## config.mk

```make
export PLATFORM = ihp-sg13g2
export DESIGN_NAME = leapfrog_scoreboard
export DESIGN_NICKNAME = d
export VERILOG_FILES = /design/src/rtl/leapfrog_scoreboard.sv
export SDC_FILE = /design/constraint.sdc
export NUM_CORES = 1
export LEC_CHECK = 0
export ABC_AREA = 1
export BUFFER_PORTS_ARGS = -buffer_cell sg13g2_buf_4
export CORE_ASPECT_RATIO = 0.7
export CORE_UTILIZATION = 30
export CTS_CLUSTER_SIZE = 5
export DETAILED_ROUTE_END_ITERATION = 16
export PLACE_DENSITY = 0.55
export SLEW_MARGIN = 20
export SYNTH_ARGS = -nofsm -noshare
export SYNTH_HDL_FRONTEND = slang
export SYNTH_SLANG_ARGS = --single-unit
```

## constraint.sdc

```tcl
create_clock -name clk -period 3.3 [get_ports clk]
set_input_delay 0.165 -clock clk [delete_from_list [all_inputs] [get_ports clk]]
set_output_delay 0.165 -clock clk [all_outputs]
set_load 0.005 [all_outputs]
```

## src/rtl/leapfrog_scoreboard.sv

```systemverilog
// Hit-under-miss controller: in-order miss queue plus the per-cycle decision
// whether the EX instruction may leap past outstanding data-cache misses.
module leapfrog_scoreboard #(
  parameter int unsigned DEPTH          = 4,
  parameter int unsigned LEAP_LIMIT     = 8,
  parameter bit          MEM_UNDER_MISS = 1'b0
) (
  input  logic                            clk,
  input  logic                            rst,
  input  logic                            miss_valid,
  input  logic                            miss_is_load,
  input  logic [4:0]                      miss_rd,
  output logic                            miss_ready,
  input  logic                            resp_valid,
  output logic                            retire_valid,
  output logic [4:0]                      retire_rd,
  output logic                            retire_is_load,
  input  logic                            cand_valid,
  input  logic [31:0]                     cand_instr,
  input  logic [6:0]                      cand_opcode,
  output logic                            leap,
  output logic                            stall,
  output logic [$clog2(DEPTH+1)-1:0]      pending_count,
  output logic [$clog2(LEAP_LIMIT+1)-1:0] leap_count
);

  localparam int unsigned CW = $clog2(DEPTH + 1);
  localparam int unsigned LW = $clog2(LEAP_LIMIT + 1);
  localparam int unsigned PW = $clog2(DEPTH);

  localparam logic [6:0] OP_LUI    = 7'b0110111;
  localparam logic [6:0] OP_AUIPC  = 7'b0010111;
  localparam logic [6:0] OP_JAL    = 7'b1101111;
  localparam logic [6:0] OP_JALR   = 7'b1100111;
  localparam logic [6:0] OP_BRANCH = 7'b1100011;
  localparam logic [6:0] OP_LOAD   = 7'b0000011;
  localparam logic [6:0] OP_STORE  = 7'b0100011;
  localparam logic [6:0] OP_IMM    = 7'b0010011;
  localparam logic [6:0] OP_CSR    = 7'b1110011;

  localparam logic [31:0] NOP_INSTR = 32'h0000_0013;

  typedef struct packed {
    logic       is_load;
    logic [4:0] rd;
  } entry_t;

  entry_t           entries [DEPTH];
  logic [DEPTH-1:0] entry_valid;
  logic [PW-1:0]    head;
  logic [PW-1:0]    tail;

  logic       do_pop;
  logic       do_alloc;
  logic       pending;
  logic       use_rs1;
  logic       use_rs2;
  logic       has_rd;
  logic       is_mem;
  logic       hazard;
  logic [4:0] rs1;
  logic [4:0] rs2;
  logic [4:0] rd;

  assign rs1 = cand_instr[19:15];
  assign rs2 = cand_instr[24:20];
  assign rd  = cand_instr[11:7];

  // A full queue still accepts a miss in the same cycle its head pops.
  assign miss_ready = (pending_count != CW'(DEPTH));
  assign do_pop     = resp_valid & (pending_count != '0);
  assign do_alloc   = miss_valid & (miss_ready | do_pop);
  assign pending    = (pending_count != '0) | miss_valid;

  // Operand usage by opcode class.
  always_comb begin
    use_rs1 = 1'b1;
    use_rs2 = 1'b1;
    has_rd  = 1'b1;
    is_mem  = 1'b0;
    case (cand_opcode)
      OP_LUI, OP_AUIPC, OP_JAL: begin
        use_rs1 = 1'b0;
        use_rs2 = 1'b0;
      end
      OP_JALR, OP_IMM, OP_CSR: begin
        use_rs2 = 1'b0;
      end
      OP_LOAD: begin
        use_rs2 = 1'b0;
        is_mem  = 1'b1;
      end
      OP_STORE: begin
        has_rd = 1'b0;
        is_mem = 1'b1;
      end
      OP_BRANCH: begin
        has_rd = 1'b0;
      end
      default: begin
        use_rs2 = 1'b1;
      end
    endcase
  end

  function automatic logic rd_hit(input logic [4:0] h, input logic [4:0] s1,
                                  input logic [4:0] s2, input logic [4:0] d,
                                  input logic u1, input logic u2, input logic ud);
    return (h != 5'd0) && ((u1 && (h == s1)) || (u2 && (h == s2)) || (ud && (h == d)));
  endfunction

  // RAW/WAW against every tracked load, including one popping this cycle.
  always_comb begin
    hazard = 1'b0;
    if (miss_valid && miss_is_load &&
        rd_hit(miss_rd, rs1, rs2, rd, use_rs1, use_rs2, has_rd)) begin
      hazard = 1'b1;
    end
    for (int i = 0; i < int'(DEPTH); i++) begin
      if (entry_valid[i] && entries[i].is_load &&
          rd_hit(entries[i].rd, rs1, rs2, rd, use_rs1, use_rs2, has_rd)) begin
        hazard = 1'b1;
      end
    end
  end

  assign leap = cand_valid & pending & (cand_instr != NOP_INSTR) & ~hazard &
                (~is_mem | (MEM_UNDER_MISS & miss_ready)) &
                (leap_count < LW'(LEAP_LIMIT));
  assign stall = cand_valid & pending & ~leap;

  always_ff @(posedge clk) begin
    if (do_alloc) begin
      entries[tail] <= '{is_load: miss_is_load, rd: miss_is_load ? miss_rd : 5'd0};
    end
  end

  always_ff @(posedge clk) begin
    if (!rst) begin
      head           <= '0;
      tail           <= '0;
      entry_valid    <= '0;
      pending_count  <= '0;
      leap_count     <= '0;
      retire_valid   <= 1'b0;
      retire_rd      <= 5'd0;
      retire_is_load <= 1'b0;
    end else begin
      retire_valid <= do_pop;
      if (do_pop) begin
        head              <= head + PW'(1);
        entry_valid[head] <= 1'b0;
        retire_rd         <= entries[head].rd;
        retire_is_load    <= entries[head].is_load;
      end
      if (do_alloc) begin
        tail              <= tail + PW'(1);
        entry_valid[tail] <= 1'b1;
      end
      if (do_alloc && !do_pop) begin
        pending_count <= pending_count + CW'(1);
      end else if (do_pop && !do_alloc) begin
        pending_count <= pending_count - CW'(1);
      end
      // Epoch ends when the last miss drains with nothing new arriving.
      if (do_pop && !do_alloc && (pending_count == CW'(1))) begin
        leap_count <= '0;
      end else if (leap) begin
        leap_count <= leap_count + LW'(1);
      end
    end
  end

endmodule

```

==> flow_summary.toml <==
[worst_setup_path]
critical_path.max_fanout = 6
r2r_slack_ns = 1.97
criticalPathCategory = "register to output port"
ff2ff_path_depth = 11
cp_cell_sequence = "xnor2_1, nand2_1, nor3_1, nand2_1, nand3_1, nand2_1, nand2_2, nor2b_2, nand2_2, inv_4, nor2b_1, buf_4"
cpPeakStageDelay_ns = 0.30
cp_num_buf_inv = 2
r2r_start = "pending_count[2]"
critPathLaunchType = "register"
cpMostUsedCell = "nand2_1"
crit_required_ns = 3.13
cp-end-kind = "output port"
cp.arrival_ns = 1.37
critPathSlowestCell = "dfrbpq_1"
critPathTopFamily = "simple AND/OR/NAND/NOR gates"
rr_endpoint = "leap_count[2]"

[synthesis]
yosysMostFrequentCell = "nand2_1"
netlist_area_sq_mm = 0.006443
synthCells = 482
ys_seq_elements = 46
synth_area_per_cell_sq_um = 13.37
ys_seq_area_frac = 0.3498
yosysUniqueCellTypes = 29
yosys_warnings = 1
ys_top_cells_by_count = "nand2_1, xnor2_1, dfrbpq_1"
yosys.area.top_type_share = 0.3498
synth_ff_type = "dfrbpq_1"
synth_area_leader_cell = "dfrbpq_1"
ys_top_cells_by_area = "dfrbpq_1, xnor2_1, nand2_1"

[drt]
routed_via_density = 5.532
metal2Wirelength_microns = 6650
dr.pass1.iters = 4
dr_wl_metal4_microns = 201
drtIter0Drc = 118
ant_nets = 0
drc_errors = 0
route.metal3.wl_microns = 8156
wl_per_cell_microns = 26.61
totalWireLength_microns = 15010
highest_layer = "Metal4"
vias = 3120

[floorplanning]
fp.dieArea_sq_mm = 0.03312
core_area_sq_mm = 0.02113
rows = 32
tap-cell-count = 0
dieWidth_microns = 210.2
start_util = 0.3049
die_h_microns = 157.6
io_pins = 67

[global_route]
grt-ovfl-total = 0
grtUsageTotal = 0.06247
first_global_vias = 3258
grt_max_degree = 9
antenna_found_initial = 0
grt_pass1_wl_microns = 22870

[sta]
drv_fanout = 0
finalSetupTns_ns = 0
maxSlewViolCount = 0
hold_violations = 0
slew_headroom = 0.8635
setup_violations = 0
fmax_mhz = 650.5
rsz0062_at_grt = "false"
fin_crit_sh = 0.4658
fin_skew_ns = 0.002611
finalCriticalPeriod_ns = 1.537
worst_pin_slew_ns = 0.3424

[cts]
clock_tree.root_cell = "buf_8"
clk_latency_ns = 0.18
clk_pin_slew_ns = 0.03
clock_path_buffers = 2
numCtsBuffers = 9
clock_sinks = 46
cts_resized = 0
cts-hold-fix-buffers = 0
htreeDepth = 3
postCtsSetupBuffers = 0
cts_tree = "done"

[placed_design]
port_buffers = 66
place_inst = 553
gp_congestion = 0.5548
place_hpwl_microns = 12420

[min_path]
hp-class = "input pin to register"
min_from = "rst"
hold_depth = 3
min_to = "retire_rd[0]"

[finish]
num_antenna_cells = 0
drive_gt1_frac = 0.1826
nNetsFinal = 614
fin_cells = 564
syn_to_final_growth_pct = 17.54

[power_and_ir_drop]
p_leak_nw = 882.3
peakVddDrop_mv = 5.155
p_per_area_mw_per_mm2 = 247.8

[flow_run]
cap_violations = 0

[outcome]
status = "completed"
power breakdown:
part | internal, mW | switching, mW
Clock | 0.202 | 0.148
Sequential | 0.916 | 0.122
Combinational | 0.248 | 0.238
cell families (layout without fill, tap and decap cells):
kind of cell,count (synthesis),after routing,share of synthesized area
buffers and inverters,77,114,0.09463
xor gates and xnor gates,78,78,0.1757
other,1,46,0.001127
DFF,46,46,0.3498
and+or+nand+nor,204,204,0.2673
AOI/OAI and AO/OA,76,76,0.1115
state kept, by name (all words and copies together), names as in the netlist:
name,cells
head,2
tail,2
retire_is_load,1
leap_count,4
retire_rd,5
retire_valid,1
pending_count,3
entries,24
entry_valid,4
routing by layer:
layer   track usage  vias up
Metal5            0        -
Metal4            0        0
Metal3       0.1218       41
Metal2       0.1277     1392
Metal1            -     1687
cells in the final DEF (no fill, tap or decap):
| cell type | synthesis | layout |
|---|---|---|
| xnor2_1 | 52 | 52 |
| dfrbpq_1 | 46 | 46 |
| inv_4 | 2 | 2 |
| nand2b_1 | 2 | 2 |
| buf_4 | 0 | 66 |
| and2_1 | 7 | 7 |
| xor2_1 | 26 | 26 |
| o21ai_1 | 40 | 40 |
| a21oi_1 | 22 | 22 |
| buf_1 | 10 | 10 |
| nand3b_1 | 2 | 2 |
| a22oi_1 | 13 | 13 |
| or2_1 | 1 | 1 |
| inv_1 | 24 | 26 |
| nor2b_2 | 3 | 3 |
| nand2_2 | 14 | 14 |
| nor3_1 | 15 | 15 |
| buf_8 | 1 | 9 |
| inv_2 | 1 | 1 |
| nor2b_1 | 6 | 6 |
| or4_1 | 1 | 1 |
| nor4_1 | 7 | 7 |
| nand4_1 | 1 | 1 |
| nor2_2 | 7 | 7 |
| nand2_1 | 78 | 78 |
| nor2_1 | 35 | 35 |
| nand3_1 | 25 | 25 |
| a21oi_2 | 1 | 1 |
| tiehi | 1 | 46 |
worst max-delay path by stage:
| stage | startpoint | end | depth (start not counted) |
|---|---|---|---|
| after CTS | entries[1][4] | stall | 12 |
| after global placement | cand_opcode[3] | stall | 14 |
| after detailed placement | cand_opcode[3] | stall | 14 |
| after global routing | entries[1][3] | stall | 12 |
| final | entries[1][4] | stall | 12 |
| after floorplan | miss_rd[0] | leap_count[0] | 13 |
tightest hold or removal path: cells and delay by family:
kind,cells,cell delay (ns)
buffers and inverters,1,0.07
AO/OA/AOI/OAI,2,0.07
stage by stage:
step	cell area [sq um]	utilization	hold WS, ns	total power [mW]	setup slack [ns]
floorplan	6770	-	0.2782	1.372	2.214
global placement	7350	0.3478	0.2909	1.522	1.893
detailed placement	7350	0.3478	0.2926	1.531	1.892
CTS	7573	0.3583	0.1452	1.889	1.726
global route	7573	0.3583	0.1491	1.983	1.562
finish	7573	0.3583	0.1554	1.877	1.763
layout make-up:
type / instances / area [sq um]
Fill cell: 1401 / 13560
Multi-Input combinational cell: 358 / 3573
Clock buffer: 9 / 212.3
Clock inverter: 2 / 10.89
Sequential cell: 46 / 2253
Inverter: 27 / 159.7
Tie cell: 46 / 333.8
Timing Repair Buffer: 76 / 1031
Note: power is estimated with default switching activity, not from simulation.
